===== src/rtl/mc_pkg.sv =====
// Shared encodings for the multi-cycle control unit and the datapath it drives:
// state codes, opcode/funct constants, select encodings and the instruction class vector.
package mc_pkg;

  typedef enum logic [2:0] {
    S_FETCH  = 3'd0,
    S_DECODE = 3'd1,
    S_EXEC   = 3'd2,
    S_MEM    = 3'd3,
    S_WB     = 3'd4
  } state_t;

  localparam logic [5:0] OP_RTYPE = 6'b000000;
  localparam logic [5:0] OP_J     = 6'b000010;
  localparam logic [5:0] OP_JAL   = 6'b000011;
  localparam logic [5:0] OP_BEQ   = 6'b000100;
  localparam logic [5:0] OP_ORI   = 6'b001101;
  localparam logic [5:0] OP_LUI   = 6'b001111;
  localparam logic [5:0] OP_LW    = 6'b100011;
  localparam logic [5:0] OP_SW    = 6'b101011;

  localparam logic [5:0] FN_NOP   = 6'b000000;
  localparam logic [5:0] FN_JR    = 6'b001000;
  localparam logic [5:0] FN_ADDU  = 6'b100001;
  localparam logic [5:0] FN_SUBU  = 6'b100011;

  localparam logic [2:0] NPC_PC4  = 3'd0;
  localparam logic [2:0] NPC_BEQ  = 3'd1;
  localparam logic [2:0] NPC_J    = 3'd2;
  localparam logic [2:0] NPC_JR   = 3'd3;

  localparam logic [3:0] ALU_ADD  = 4'd0;
  localparam logic [3:0] ALU_SUB  = 4'd1;
  localparam logic [3:0] ALU_OR   = 4'd2;
  localparam logic [3:0] ALU_LUI  = 4'd3;

  localparam logic [2:0] EXT_ZERO = 3'd0;
  localparam logic [2:0] EXT_SIGN = 3'd1;

  localparam logic [2:0] DST_RT   = 3'd0;
  localparam logic [2:0] DST_RD   = 3'd1;
  localparam logic [2:0] DST_RA   = 3'd2;

  localparam logic [2:0] SRC_RT   = 3'd0;
  localparam logic [2:0] SRC_IMM  = 3'd1;

  localparam logic [2:0] TOREG_ALU = 3'd0;
  localparam logic [2:0] TOREG_DM  = 3'd1;
  localparam logic [2:0] TOREG_PC4 = 3'd2;

  // One-hot instruction class; exactly one field is set for any Op/Func pair.
  typedef struct packed {
    logic addu;
    logic subu;
    logic jr;
    logic nop;
    logic ori;
    logic lui;
    logic lw;
    logic sw;
    logic beq;
    logic j;
    logic jal;
    logic unknown;
  } insn_class_t;

  typedef struct packed {
    logic [3:0] alu_op;
    logic [2:0] alu_src_sel;
    logic [2:0] ext_op;
  } alu_ctrl_t;

  // ALU/operand selects used in EXEC and held through MEM for the address.
  function automatic alu_ctrl_t alu_ctrl(input insn_class_t c);
    alu_ctrl_t r;
    r = '{alu_op: ALU_ADD, alu_src_sel: SRC_RT, ext_op: EXT_ZERO};
    if (c.subu || c.beq) r.alu_op = ALU_SUB;
    if (c.ori) begin
      r.alu_op      = ALU_OR;
      r.alu_src_sel = SRC_IMM;
    end
    if (c.lui) begin
      r.alu_op      = ALU_LUI;
      r.alu_src_sel = SRC_IMM;
    end
    if (c.lw || c.sw) begin
      r.alu_src_sel = SRC_IMM;
      r.ext_op      = EXT_SIGN;
    end
    if (c.beq) r.ext_op = EXT_SIGN;
    return r;
  endfunction

endpackage


===== src/rtl/mc_decode.sv =====
// Combinational classifier: maps the IR opcode/funct fields to a one-hot instruction class.
module mc_decode
  import mc_pkg::*;
(
  input  logic [5:0]  op,
  input  logic [5:0]  func,
  output insn_class_t cls
);

  always_comb begin
    // NOTE: default every field before the case so no path leaves cls unassigned (no latch).
    cls = '0;
    case (op)
      OP_RTYPE: begin
        case (func)
          FN_ADDU: cls.addu    = 1'b1;
          FN_SUBU: cls.subu    = 1'b1;
          FN_JR:   cls.jr      = 1'b1;
          FN_NOP:  cls.nop     = 1'b1;
          default: cls.unknown = 1'b1;
        endcase
      end
      OP_ORI:  cls.ori     = 1'b1;
      OP_LUI:  cls.lui     = 1'b1;
      OP_LW:   cls.lw      = 1'b1;
      OP_SW:   cls.sw      = 1'b1;
      OP_BEQ:  cls.beq     = 1'b1;
      OP_J:    cls.j       = 1'b1;
      OP_JAL:  cls.jal     = 1'b1;
      default: cls.unknown = 1'b1;
    endcase
  end

endmodule


===== src/rtl/mc_control.sv =====
// Multi-cycle control unit: steps the datapath through FETCH/DECODE/EXEC/MEM/WB,
// issuing register enables, memory requests and one retire pulse per instruction.
module mc_control
  import mc_pkg::*;
#(
  parameter int MEM_TIMEOUT = 0
) (
  input  logic       clk,
  input  logic       reset,
  input  logic [5:0] Op,
  input  logic [5:0] Func,
  input  logic       Zero,
  input  logic       imem_ready,
  input  logic       dmem_ready,
  output logic       PCWrite,
  output logic       IRWrite,
  output logic       RegWrite,
  output logic       MemWrite,
  output logic       MemRead,
  output logic [2:0] RegDstSel,
  output logic [2:0] ALUSrcSel,
  output logic [2:0] toRegSel,
  output logic [2:0] NPCOp,
  output logic [3:0] ALUOp,
  output logic [2:0] EXTOp,
  output logic       retire,
  output logic       mem_err
);

  localparam int CNT_W = (MEM_TIMEOUT < 2) ? 1 : $clog2(MEM_TIMEOUT + 1);

  state_t             state_q, state_d;
  logic               mem_err_q, mem_err_d;
  logic [CNT_W-1:0]   wait_cnt_q, wait_cnt_d;
  insn_class_t        cls;
  alu_ctrl_t          alu;
  logic               short_insn;
  logic               timed_out;

  mc_decode u_decode (
    .op   (Op),
    .func (Func),
    .cls  (cls)
  );

  assign alu        = alu_ctrl(cls);
  // Instructions that finish in DECODE: jumps, nop and anything unrecognised.
  assign short_insn = cls.j | cls.jal | cls.jr | cls.nop | cls.unknown;
  assign timed_out  = (MEM_TIMEOUT > 0) && (wait_cnt_q == CNT_W'(MEM_TIMEOUT));
  assign mem_err    = mem_err_q;

  always_ff @(posedge clk or negedge reset) begin
    if (!reset) begin
      state_q    <= S_FETCH;
      mem_err_q  <= 1'b0;
      wait_cnt_q <= '0;
    end else begin
      // NOTE: non-blocking assignments so every flop samples the pre-edge values.
      state_q    <= state_d;
      mem_err_q  <= mem_err_d;
      wait_cnt_q <= wait_cnt_d;
    end
  end

  always_comb begin
    state_d    = state_q;
    mem_err_d  = mem_err_q;
    wait_cnt_d = '0;
    case (state_q)
      S_FETCH:  if (imem_ready) state_d = S_DECODE;
      S_DECODE: state_d = short_insn ? S_FETCH : S_EXEC;
      S_EXEC: begin
        if (cls.lw || cls.sw) state_d = S_MEM;
        else if (cls.beq)     state_d = S_FETCH;
        else                  state_d = S_WB;
      end
      S_MEM: begin
        if (timed_out) begin
          state_d   = S_FETCH;
          mem_err_d = 1'b1;
        end else if (dmem_ready) begin
          state_d = cls.lw ? S_WB : S_FETCH;
        end else if (MEM_TIMEOUT > 0) begin
          // Counter only advances while stalled in MEM; any exit clears it.
          wait_cnt_d = wait_cnt_q + CNT_W'(1);
        end
      end
      S_WB:     state_d = S_FETCH;
      default:  state_d = S_FETCH;
    endcase
  end

  always_comb begin
    PCWrite   = 1'b0;
    IRWrite   = 1'b0;
    RegWrite  = 1'b0;
    MemWrite  = 1'b0;
    MemRead   = 1'b0;
    retire    = 1'b0;
    RegDstSel = DST_RT;
    ALUSrcSel = SRC_RT;
    toRegSel  = TOREG_ALU;
    NPCOp     = NPC_PC4;
    ALUOp     = ALU_ADD;
    EXTOp     = EXT_ZERO;
    case (state_q)
      S_FETCH: begin
        IRWrite = imem_ready;
        PCWrite = imem_ready;
      end
      S_DECODE: begin
        retire = short_insn;
        if (cls.j || cls.jal) begin
          PCWrite = 1'b1;
          NPCOp   = NPC_J;
        end
        if (cls.jal) begin
          RegWrite  = 1'b1;
          RegDstSel = DST_RA;
          toRegSel  = TOREG_PC4;
        end
        if (cls.jr) begin
          PCWrite = 1'b1;
          NPCOp   = NPC_JR;
        end
      end
      S_EXEC: begin
        ALUOp     = alu.alu_op;
        ALUSrcSel = alu.alu_src_sel;
        EXTOp     = alu.ext_op;
        if (cls.beq) begin
          NPCOp   = NPC_BEQ;
          PCWrite = Zero;
          retire  = 1'b1;
        end
      end
      S_MEM: begin
        ALUOp     = alu.alu_op;
        ALUSrcSel = alu.alu_src_sel;
        EXTOp     = alu.ext_op;
        if (timed_out) begin
          retire = 1'b1;
        end else begin
          MemRead  = cls.lw;
          MemWrite = cls.sw;
          retire   = cls.sw & dmem_ready;
        end
      end
      S_WB: begin
        RegWrite = 1'b1;
        retire   = 1'b1;
        if (cls.addu || cls.subu) RegDstSel = DST_RD;
        if (cls.lw)               toRegSel  = TOREG_DM;
      end
      default: ;
    endcase
    // Reset is asynchronous, so gate every output directly rather than waiting on state.
    if (!reset) begin
      PCWrite   = 1'b0;
      IRWrite   = 1'b0;
      RegWrite  = 1'b0;
      MemWrite  = 1'b0;
      MemRead   = 1'b0;
      retire    = 1'b0;
      RegDstSel = '0;
      ALUSrcSel = '0;
      toRegSel  = '0;
      NPCOp     = '0;
      ALUOp     = '0;
      EXTOp     = '0;
    end
  end

endmodule


===== config.mk =====
export PLATFORM = ihp-sg13g2
export DESIGN_NAME = mc_control
export DESIGN_NICKNAME = d
export VERILOG_FILES = /design/src/rtl/mc_pkg.sv /design/src/rtl/mc_decode.sv /design/src/rtl/mc_control.sv
export SDC_FILE = /design/constraint.sdc
export NUM_CORES = 1
export LEC_CHECK = 0
export ABC_CLOCK_PERIOD_IN_PS = 1200
export BUFFER_PORTS_ARGS = -buffer_cell sg13g2_buf_1
export CAP_MARGIN = 30
export CORE_AREA = 18 18 81 84
export CTS_BUF_LIST = sg13g2_buf_16
export CTS_CLUSTER_SIZE = 7
export DETAILED_ROUTE_END_ITERATION = 10
export DIE_AREA = 0 0 99 102
export HOLD_SLACK_MARGIN = 0.02
export SLEW_MARGIN = 20
export SYNTH_ARGS = -nofsm -noshare
export SYNTH_HDL_FRONTEND = slang
export SYNTH_SLANG_ARGS = --single-unit

===== constraint.sdc =====
create_clock -name clk -period 1.2 [get_ports clk]
set_input_delay 0.18 -clock clk [delete_from_list [all_inputs] [get_ports clk]]
set_output_delay 0.18 -clock clk [all_outputs]
set_load 0.01 [all_outputs]

## Yosys cells after proc, flatten, opt, wreduce, memory -nomap -nowiden

Cells that the tools add are included.
Widths: inputs -> output; s select.

- Flip-flop bits (word level): 3
- Bits of input ports: 17
- Output and inout port bits: 26
- Word-level logic and storage cells: 94

- Equality and inequality tests: 16
- Multiplexer cells: 61
- Bitwise gates (word level): 5
- Reductions and logical operators: 11

Operators with widths:

| cell | count |
|---|---|
| $mux 3 | 14 |
| $mux 1 | 30 |
| $eq 6x6->1 const B | 4 |
| $eq 6x4->1 const B | 3 |
| $eq 6x2->1 const B | 2 |
| $logic_not 6->1 | 2 |
| $mux 4 | 3 |
| $pmux 3 s4 | 1 |
| $pmux 2 s2 | 2 |
| $mux 7 | 1 |
| $reduce_or 7->1 | 1 |
| $eq 3x2->1 const B | 2 |
| $eq 6x3->1 const B | 1 |
| $mux 2 | 3 |
| $mux 6 | 1 |
| $pmux 3 s2 | 1 |
| $mux 5 | 1 |
| $logic_or 1x1->1 | 4 |
| $ne 2x2->1 const B | 2 |
| $or 1x1->1 | 4 |
| $pmux 1 s2 | 2 |
| $pmux 1 s4 | 1 |
| $reduce_or 4->1 | 1 |
| $eq 3x1->1 const B | 1 |
| other kinds (6) | 6 |

## Depth between registers and ports, before layout

Gate-level depths: netlist of run 1.

- Depth after elaboration: 11
- Gate-level depth with buffers: 6

## By module

A second synthesis of run 1 with hierarchy kept.

- Cells, all modules: 110
- Area total of the unflattened synthesis: 1124.9 µm²

Modules (own cells, without submodules):

| module | times used | cells each | area an instance (µm²) | sequential area each (µm²) |
|---|---|---|---|---|
| mc_control | 1 | 75 | 789.3 | 147.0 |
| mc_decode | 1 | 35 | 335.7 | 0.0 |

## Worst setup path before layout of run 1

OpenSTA, ideal clock, no wires.

- Kind: input to output
- From: input port Op[1]
- To: output port retire
- Data arrival time: 0.902 ns
- Slack: 0.118 ns
- Cell stages on the path: 5
- Cell sequence: nor2b_2 nand4_1 nor4_2 nand2_1 nand3_1

- Cells in the longest elaborated chain, start to end: 8
- Elaborated cells on any way between the ends: 23
- Classes of those cells: eq/ne: 7; mux: 9; bitwise: 5; reduce/logical: 2

RTL lines:

| item | line | source |
|---|---|---|
| from (decl) | mc_control.sv:10 | `input logic [5:0] Op,` |
| $eq 6x2->1 | mc_decode.sv:13 | `case (op)` |
| $mux 1 | mc_decode.sv:13 |  |
| $or 1x1->1 (4 in a row) | mc_control.sv:48 | `assign short_insn = cls.j \| cls.jal \| cls.jr \| cls.nop \| cls.unknown;` |
| $pmux 1 s4 (*) | mc_control.sv:106 | `case (state_q)` |
| $mux 1 (*) | mc_control.sv:158 | `if (!reset) begin` |
| to (decl) | mc_control.sv:26 | `output logic retire,` |

Mark *: on every way between the ends. The rest lies on a longest branch, timed or not.

## Final worst setup path of run 1

- From: input port Op[4]
- To: output port retire

Same word-level chain as after synthesis.

==> impl_metrics.json, run 1 <==
{
  "worstHoldPathType": "in2reg",
  "ys_warn_count": 1,
  "pin_count": 43,
  "nets": 178,
  "yosysSeqAreaShare_pct": 14.3,
  "totalNegativeSetupSlack_ns": 0,
  "wirelength_mm": 3.41,
  "drv_fanout": 0,
  "rows": 17,
  "slew_headroom_pct": 93.8,
  "areaGrowthSynthToFinish_pct": 67.6,
  "metal3_usage_pct": 6.21,
  "setup_viol": 0,
  "tritoncts": "built",
  "fillers": 267,
  "setup_ws_ns": 0.0282,
  "ant_nets": 0,
  "ys_types": 27,
  "largest_register": "state_q",
  "layout-drive-gt1-share_pct": 22.5,
  "largest_reg_flops": 3,
  "synth_ff_type": "dfrbpq_1",
  "post_dp_cell_area_sq_um": 1350,
  "grt_pass1_wl_mm": 5.22,
  "grt_max_degree": 8,
  "synth_area_sq_um": 1030,
  "root_buffer": "buf_16",
  "dieArea_sq_um": 10100,
  "clkTransAtPathRegs_ns": 0.02,
  "max_slew.worst_pin.slew_ns": 0.155,
  "period_share_pct": 97.7,
  "crit_path_max_fanout": 4,
  "syn_inst": 100,
  "firstDrtPassIters": 4,
  "place_ws_ns": -0.0325,
  "clk_latency_ns": 0.12,
  "avgSynthCellArea_sq_um": 10.3,
  "skew_ns": 0.0000468,
  "core-area_sq_um": 4010,
  "whs_ns": 0.271,
  "crit_arrival_ns": 0.99,
  "htreeDepth": 1,
  "power_density_nw_per_um2": 411,
  "slew_violations": 0,
  "status": "completed",
  "dieHeight_um": 102,
  "critical_path.startpoint_type": "input port",
  "final_area_sq_um": 1730,
  "tap_cells": 0,
  "p_leak_nw": 153,
  "cts_sinks": 3,
  "grtUsagemetal4_pct": 0.188,
  "use_metal2_pct": 12.8,
  "reg.largest.list": "state_q: 3 flops",
  "worst_setup_path_end_kind": "output pin",
  "gp_congestion": 0.568,
  "start_util_pct": 25.7,
  "finalHoldViolations": 0,
  "cts_buffer_depth": 2,
  "multi_input_area_sq_um": 773,
  "ir_drop_mv": 0.734,
  "grt_overflow": 0,
  "io_buffers": 32,
  "wl_per_cell_um": 21.3,
  "power_uw": 710,
  "route.detailed.drc": 0,
  "post_drt_via_cell_ratio": 5.36,
  "maxCapViolations": 0,
  "grt_busiest_layer": "Metal2",
  "required_ns": 1.02,
  "drt-initial-drc-count": 49,
  "placed_cells": 146,
  "antenna_found_initial": 0,
  "grt_pass1_vias": 788,
  "diodes": 0,
  "period_minus_slack_ns": 1.17,
  "worstSetupPathType": "in2out",
  "ys_seq_elements": 3,
  "die_x_um": 99,
  "detailedPlacementHpwl_mm": 2.87,
  "grt.total_usage_pct": 4.63,
  "cts_buffers": 3,
  "final_util_pct": 43.1,
  "num_vias": 857,
  "max_freq_mhz": 853,
  "instances_no_fill": 160,
  "layout.area.seq_sq_um": 149
}
## report_power, final
part / switching [mW] / internal (mW)
combinational: 0.0715 / 0.0602
sequential: 0.00370 / 0.142
clock: 0.0680 / 0.365
## final cells by class
class,instances,area share [%]
clock buffer,3,7.88
clock inverter,1,0.315
inverter,7,2.21
multi-input combinational,74,44.7
sequential,3,8.61
tie,10,4.20
timing repair buffer,62,32.0
## layer usage
metal   wire length (um)  vias to the layer above
Metal5                 0                        -
Metal4               112                        0
Metal3              1360                       14
Metal2              1950                      394
Metal1                 -                      449
## what timing repair did
action	in CTS	in global routing
hold buffers	0	0
gates resized for setup	3	32
setup buffers	0	10
setup endpoints to repair	5	12
pin swaps	1	8
## cell families (layout without fill, tap and decap cells)
| kind of cell | Yosys count | count (layout) | share of synthesized area (%) |
|---|---|---|---|
| AO/OA/AOI/OAI | 16 | 16 | 15.5 |
| buffers and inverters | 22 | 73 | 15.8 |
| flip-flops | 3 | 3 | 14.3 |
| other | 1 | 10 | 0.704 |
| AND/OR/NAND/NOR | 58 | 58 | 53.7 |
## worst paths after layout
| check | start | to | slack [ns] | cells past startpoint |
|---|---|---|---|---|
| worst max-delay path | Op[4] | retire | 0.03 | 7 |
| worst min-delay path | imem_ready | state_q[0]$_DFFE_PN0P_ | 0.27 | 3 |
| worst max register to register | state_q[0]$_DFFE_PN0P_ | state_q[1]$_DFFE_PN0P_ | 0.42 | 5 |
| worst min register to register | state_q[2]$_DFFE_PN0P_ | state_q[0]$_DFFE_PN0P_ | 0.33 | 1 |
| max in group asynchronous | reset | state_q[0]$_DFFE_PN0P_ | 0.76 | 2 |
| min in group asynchronous | reset | state_q[1]$_DFFE_PN0P_ | 0.42 | 2 |
## layout by cell type (no fill, tap or decap), types with 2 or more instances in the layout
| master | synthesis | routed |
|---|---|---|
| buf_1 | 12 | 43 |
| buf_2 | 1 | 13 |
| tielo | 1 | 10 |
| nand2_1 | 10 | 9 |
| inv_1 | 7 | 8 |
| a21oi_1 | 7 | 6 |
| nor2b_2 | 1 | 5 |
| nor3_1 | 6 | 5 |
| nor2b_1 | 8 | 4 |
| nand4_1 | 4 | 4 |
| nor4_1 | 6 | 4 |
| nand3_1 | 4 | 4 |
| nor2_1 | 6 | 4 |
| a22oi_1 | 4 | 4 |
| buf_8 | 0 | 4 |
| nor4_2 | 1 | 3 |
| and2_1 | 3 | 3 |
| o21ai_1 | 3 | 3 |
| buf_16 | 0 | 3 |
| nor2_2 | 0 | 2 |
| a21o_1 | 2 | 2 |
| or2_1 | 2 | 2 |
| nand2b_1 | 2 | 2 |
| buf_4 | 2 | 2 |
| dfrbpq_1 | 3 | 2 |
## Yosys cell counts, types with 2 or more instances
cell / n / area [sq um]
nand2_1: 10 / 72.6
and2_1: 3 / 27.2
nor3_1: 6 / 54.4
or2_1: 2 / 18.1
buf_4: 2 / 29.0
nand2b_1: 2 / 18.1
o21ai_1: 3 / 27.2
dfrbpq_1: 3 / 147
nand3_1: 4 / 36.3
nand4_1: 4 / 43.5
a22oi_1: 4 / 43.4
a21oi_1: 7 / 63.5
inv_1: 7 / 38.1
nor2b_1: 8 / 72.6
nor2_1: 6 / 43.5
buf_1: 12 / 87.1
a21o_1: 2 / 25.4
nor4_1: 6 / 65.3
## critical path: stages
cell and delay (ns):
buf_1 0.08, or3_1 0.18, nor4_2 0.13, a22oi_1 0.14
or2_1 0.14, nand3_1 0.05, buf_2 0.09
(Power assumes the default switching activity.)
==> inputs of run 2 (changes only) <==
Settings changed: ABC_AREA set to 1, ABC_CLOCK_PERIOD_IN_PS 1200 to 1500.
Clock period 1.2 ns to 1.5 ns, I/O delays scaled along.
==> impl_metrics.json, run 2 <==
{
  "max_freq_mhz": 804,
  "detailedPlacementHpwl_mm": 2.34,
  "largest_register": "state_q",
  "post_drt_via_cell_ratio": 4.74,
  "synth_top_area_share_pct": 15.6,
  "die_x_um": 99,
  "p_comb_share_pct": 19.4,
  "max_slew.worst_pin.slew_ns": 0.210,
  "num_vias": 650,
  "gp_congestion": 0.523,
  "p_leak_nw": 169,
  "cp_slowest_cell": "nand3_1",
  "period_minus_slack_ns": 1.24,
  "clkTransAtPathRegs_ns": 0.02,
  "worstRegToRegCells": 5,
  "swShare_pct": 22.2,
  "worst_setup_path_end_kind": "output pin",
  "grt_max_degree": 9,
  "setup_viol": 0,
  "wl_per_cell_um": 18.8,
  "grt_overflow": 0,
  "slowest_delay_ns": 0.16,
  "root_buffer": "buf_16",
  "ys_types": 18,
  "mostFrequentLayoutCells": "33 x buf_1, 17 x inv_1, 16 x nand2_1, 15 x nor2_1",
  "start_util_pct": 23.5,
  "p_sw_uw": 133,
  "drt-initial-drc-count": 14,
  "grt.total_usage_pct": 3.65,
  "synth_ff_type": "dfrbpq_1",
  "io_buffers": 32,
  "maxCapViolations": 0,
  "status": "completed",
  "synthTopCellsByArea": "dfrbpq_1 16%, nand2_1 12%, nor2_1 12%, nand3_1 9.6%, inv_1 9.2%",
  "synth_area_sq_um": 942,
  "clkPwrFrac_pct": 57.1,
  "ys_warn_count": 1,
  "postCtsResizedCells": 0,
  "wirelength_mm": 2.57,
  "crit_top_cell": "buf_1",
  "tap_cells": 0,
  "critical-path-top-delay-family": "simple AND/OR/NAND/NOR gates",
  "fillers": 300,
  "power_density_nw_per_um2": 458,
  "ant_nets": 0,
  "final_util_pct": 32.6,
  "rows": 17,
  "critical_path.startpoint_type": "input port",
  "layout-drive-gt1-share_pct": 7.30,
  "cts_buffers": 3,
  "avgSynthCellArea_sq_um": 9.23,
  "crit_arrival_ns": 1.02,
  "antenna_found_initial": 0,
  "pin_count": 43,
  "drv_fanout": 0,
  "dieHeight_um": 102,
  "yosysSeqAreaShare_pct": 15.6,
  "worst-path-buf-inv": 2,
  "slew_violations": 0,
  "grt_pass1_wl_mm": 4.05,
  "whs_ns": 0.318,
  "finalHoldViolations": 0,
  "largest_reg_flops": 3,
  "clk_latency_ns": 0.11,
  "instances_no_fill": 137,
  "areaGrowthSynthToFinish_pct": 38.9,
  "cts_buffer_depth": 2,
  "route.detailed.drc": 0,
  "reg.largest.list": "state_q: 3 flops",
  "hold_depth": 3,
  "seqPwrFrac_pct": 23.5,
  "p_int_uw": 466,
  "grt_setup_unrepaired": "no",
  "crit_path_max_fanout": 4,
  "layout_commonest_cell": "buf_1",
  "path_cells": "buf_1, nor3_2, nand2_1, nor2_2, nand3_1, nand2b_1, nand3b_1, buf_1",
  "core-area_sq_um": 4010,
  "required_ns": 1.27,
  "dieArea_sq_um": 10100,
  "grt_pass1_vias": 672,
  "worstHoldPathType": "in2reg",
  "crit_cells": 8,
  "cts_sinks": 3,
  "nets": 155,
  "firstDrtPassIters": 2,
  "htreeDepth": 1,
  "tritoncts": "built",
  "totalNegativeSetupSlack_ns": 0,
  "synth_area_leader_cell": "dfrbpq_1",
  "ir_drop_mv": 2.21,
  "period_share_pct": 82.9,
  "ys_seq_elements": 3,
  "worstSetupPathType": "in2out",
  "diodes": 0,
  "syn_inst": 102,
  "cts_setup_buffers": 0,
  "skew_ns": 0.000338,
  "synthTopCellsByCount": "16 x inv_1, 16 x nand2_1, 15 x nor2_1, 11 x buf_1, 10 x nand3_1",
  "placed_cells": 133,
  "slew_headroom_pct": 91.6,
  "postCtsHoldBufs": 0
}
-- run 2: worst register-to-register path, stage by stage (launching register included) --
cell and delay (ns):
dfrbpq_1 0.20, inv_1 0.06, nor3_1 0.17, nand2_1 0.12
and2_1 0.09, a21oi_1 0.06
-- run 2: final cells by class --
class | count | area, sq um | share of cell area, %
Clock inverter | 1 | 5.44 | 0.416
Sequential cell | 3 | 147 | 11.2
Inverter | 16 | 87.1 | 6.66
Clock buffer | 3 | 136 | 10.4
Tie cell | 10 | 72.6 | 5.55
Multi-Input combinational cell | 71 | 621 | 47.4
Timing Repair Buffer | 33 | 240 | 18.3
-- run 2: cell families after synthesis --
logic type	after synthesis	share of synthesized area [%]
flops	3	15.6
buf+inv	27	17.7
simple gates	63	58.2
other cells	1	0.771
compound gates	8	7.71
-- run 2: final timing paths --
| path | start | endpoint | slack, ns |
|---|---|---|---|
| max | Op[3] | PCWrite | 0.26 |
| min reg2reg | state_q[0]$_DFFE_PN0P_ | state_q[2]$_DFFE_PN0P_ | 0.39 |
| min | imem_ready | state_q[0]$_DFFE_PN0P_ | 0.32 |
| max reg2reg | state_q[1]$_DFFE_PN0P_ | state_q[0]$_DFFE_PN0P_ | 0.68 |
| max in group asynchronous | reset | state_q[1]$_DFFE_PN0P_ | 1.07 |
| min in group asynchronous | reset | state_q[0]$_DFFE_PN0P_ | 0.41 |
-- run 2: per-layer routing --
layer	up-vias	wire length (um)	global-route usage, %
Metal1	372	-	-
Metal2	276	1280	8.84
Metal3	2	1290	6.02
Metal4	0	4	0
Metal5	-	0	0
-- run 2: power groups by stage --
| stage | sequential (mW) | combinational [mW] | clock [mW] |
|---|---|---|---|
| 2_1_floorplan | 0.139 | 0.0836 | 0 |
| 3_3_place_gp | 0.141 | 0.117 | 0 |
| 3_5_place_dp | 0.142 | 0.116 | 0 |
| 4_1_cts | 0.141 | 0.116 | 0.345 |
| 5_1_grt | 0.143 | 0.134 | 0.353 |
| 6_report | 0.141 | 0.116 | 0.342 |
-- run 2: through the flow --
stage	setup WS [ns]	total power, mW	instance area (sq um)
after CTS	0.258	0.602	1310
after detailed placement	0.260	0.258	1170
after floorplan	0.501	0.223	1010
after global routing	0.149	0.630	1310
final	0.257	0.599	1310
after global placement	0.272	0.258	1170
==> inputs of run 3 (changes only) <==
Settings changed: ABC_CLOCK_PERIOD_IN_PS 1500 to 1300.
Clock period 1.5 ns to 1.3 ns, I/O delays scaled along.
==> impl_metrics.json, run 3 (synthesis results as in run 2) <==
{
  "worst_setup_path_end_kind": "output pin",
  "ant_nets": 0,
  "period_minus_slack_ns": 1.18,
  "gp_congestion": 0.521,
  "rows": 17,
  "rr_endpoint": "state_q[0]$_DFFE_PN0P_",
  "drv_fanout": 0,
  "core-area_sq_um": 4010,
  "antenna_found_initial": 0,
  "slowest_delay_ns": 0.20,
  "detailedPlacementHpwl_mm": 2.36,
  "totalNegativeSetupSlack_ns": 0,
  "areaGrowthSynthToFinish_pct": 40.7,
  "cts_sinks": 3,
  "mostFrequentLayoutCells": "33 x buf_1, 17 x inv_1, 16 x nand2_1, 15 x nor2_1",
  "crit_path_max_fanout": 4,
  "pin_count": 43,
  "max_freq_mhz": 849,
  "final_area_sq_um": 1320,
  "tap_cells": 0,
  "layout-drive-gt1-share_pct": 8.70,
  "layout_commonest_cell": "buf_1",
  "slew_headroom_pct": 92.1,
  "worst-path-buf-inv": 2,
  "dieArea_sq_um": 10100,
  "htreeDepth": 1,
  "num_vias": 661,
  "grt_max_degree": 8,
  "diodes": 0,
  "die_x_um": 99,
  "grt_pass1_wl_mm": 4.15,
  "fillers": 295,
  "worstSetupPathType": "reg2out",
  "critical-path-top-delay-family": "simple AND/OR/NAND/NOR gates",
  "r2r_setup_slack_ns": 0.48,
  "cp_slowest_cell": "dfrbpq_1",
  "wl_per_cell_um": 18.8,
  "reg.largest.list": "state_q: 3 flops",
  "period_share_pct": 90.6,
  "status": "completed",
  "multi_input_area_sq_um": 628,
  "grt_pass1_vias": 730,
  "maxCapViolations": 0,
  "skew_ns": 0.0000297,
  "grt_overflow": 0,
  "setup_viol": 0,
  "nets": 156,
  "cts_buffers": 3,
  "grt.total_usage_pct": 3.71,
  "path_cells": "inv_1, nor3_1, nand3_1, nand2b_1, nand3b_1, buf_1",
  "slew_violations": 0,
  "clk_latency_ns": 0.11,
  "crit_start": "state_q[1]$_DFFE_PN0P_",
  "ir_drop_mv": 4.06,
  "grt_setup_unrepaired": "no",
  "post_drt_via_cell_ratio": 4.79,
  "tritoncts": "built",
  "firstDrtPassIters": 4,
  "worstRegToRegCells": 5,
  "start_util_pct": 23.5,
  "wirelength_mm": 2.60,
  "required_ns": 1.11,
  "worstHoldPathType": "in2reg",
  "largest_register": "state_q",
  "power_density_nw_per_um2": 525,
  "drt-initial-drc-count": 29,
  "clkTransAtPathRegs_ns": 0.02,
  "cts_buffer_depth": 2,
  "crit_end": "PCWrite",
  "crit_arrival_ns": 0.98,
  "max_slew.worst_pin.slew_ns": 0.197,
  "layout.area.seq_sq_um": 147,
  "p_leak_nw": 170,
  "io_buffers": 32,
  "root_buffer": "buf_16",
  "critical_path.startpoint_type": "flop",
  "post_dp_cell_area_sq_um": 1180,
  "route.detailed.drc": 0,
  "dieHeight_um": 102,
  "r2r_start": "state_q[1]$_DFFE_PN0P_",
  "finalHoldViolations": 0,
  "crit_cells": 6,
  "largest_reg_flops": 3
}
[run 3: layout make-up]
type                    count  area share [%]
multi-input cells          71            47.4
repair buffers             34            18.8
flip-flops and latches      3            11.1
clock buffers               3            10.3
inverters                  16            6.58
tie cells                  10            5.48
clock inverters             1           0.411
[run 3: layer usage]
metal / wire length [um] / global-route usage, % / vias to the layer above
Metal3: 1300 / 6.43 / 2
Metal4: 18 / 0 / 0
Metal1: - / - / 374
Metal5: 0 / 0 / -
Metal2: 1280 / 8.60 / 285
[run 3: repair_timing]
action                                  4_1_cts  5_1_grt
endpoints found under the setup margin        0        1
setup buffers                                 0        0
hold buffers                                  0        0
gates resized for setup                       0        1
[run 3: per-stage QoR]
stage | cells | hold slack (ns) | power (mW) | worst slack [ns] | util [%]
after floorplan | 111 | 0.292 | 0.257 | 0.331 | -
after global placement | 134 | 0.395 | 0.300 | 0.134 | 29.3
after detailed placement | 134 | 0.387 | 0.300 | 0.127 | 29.3
after CTS | 138 | 0.296 | 0.696 | 0.0791 | 32.9
after global routing | 138 | 0.325 | 0.731 | 0.00248 | 33.0
final | 138 | 0.296 | 0.695 | 0.122 | 33.0
[run 3: how the worst min path moves through the flow]
stage / startpoint / end / slack [ns] / cells after the start
6_report: imem_ready / state_q[0]$_DFFE_PN0P_ / 0.30 / 3
5_1_grt: imem_ready / state_q[0]$_DFFE_PN0P_ / 0.32 / 3
4_1_cts: imem_ready / state_q[0]$_DFFE_PN0P_ / 0.30 / 3
3_5_place_dp: state_q[0]$_DFFE_PN0P_ / state_q[2]$_DFFE_PN0P_ / 0.39 / 3
3_3_place_gp: state_q[0]$_DFFE_PN0P_ / state_q[2]$_DFFE_PN0P_ / 0.40 / 3
2_1_floorplan: reset / state_q[0]$_DFFE_PN0P_ / 0.29 / 0
[run 3: tightest hold or removal path, cell delays in order]
cell	delay [ns]
buf_1	0.06
nor2_1	0.05
a21oi_1	0.04
[run 3: where the power goes]
group / total, mW / switching (mW) / internal [mW]
Combinational: 0.137 / 0.0882 / 0.0492
Sequential: 0.163 / 0.00990 / 0.153
Clock: 0.395 / 0.0585 / 0.336
Total: 0.695 / 0.157 / 0.538
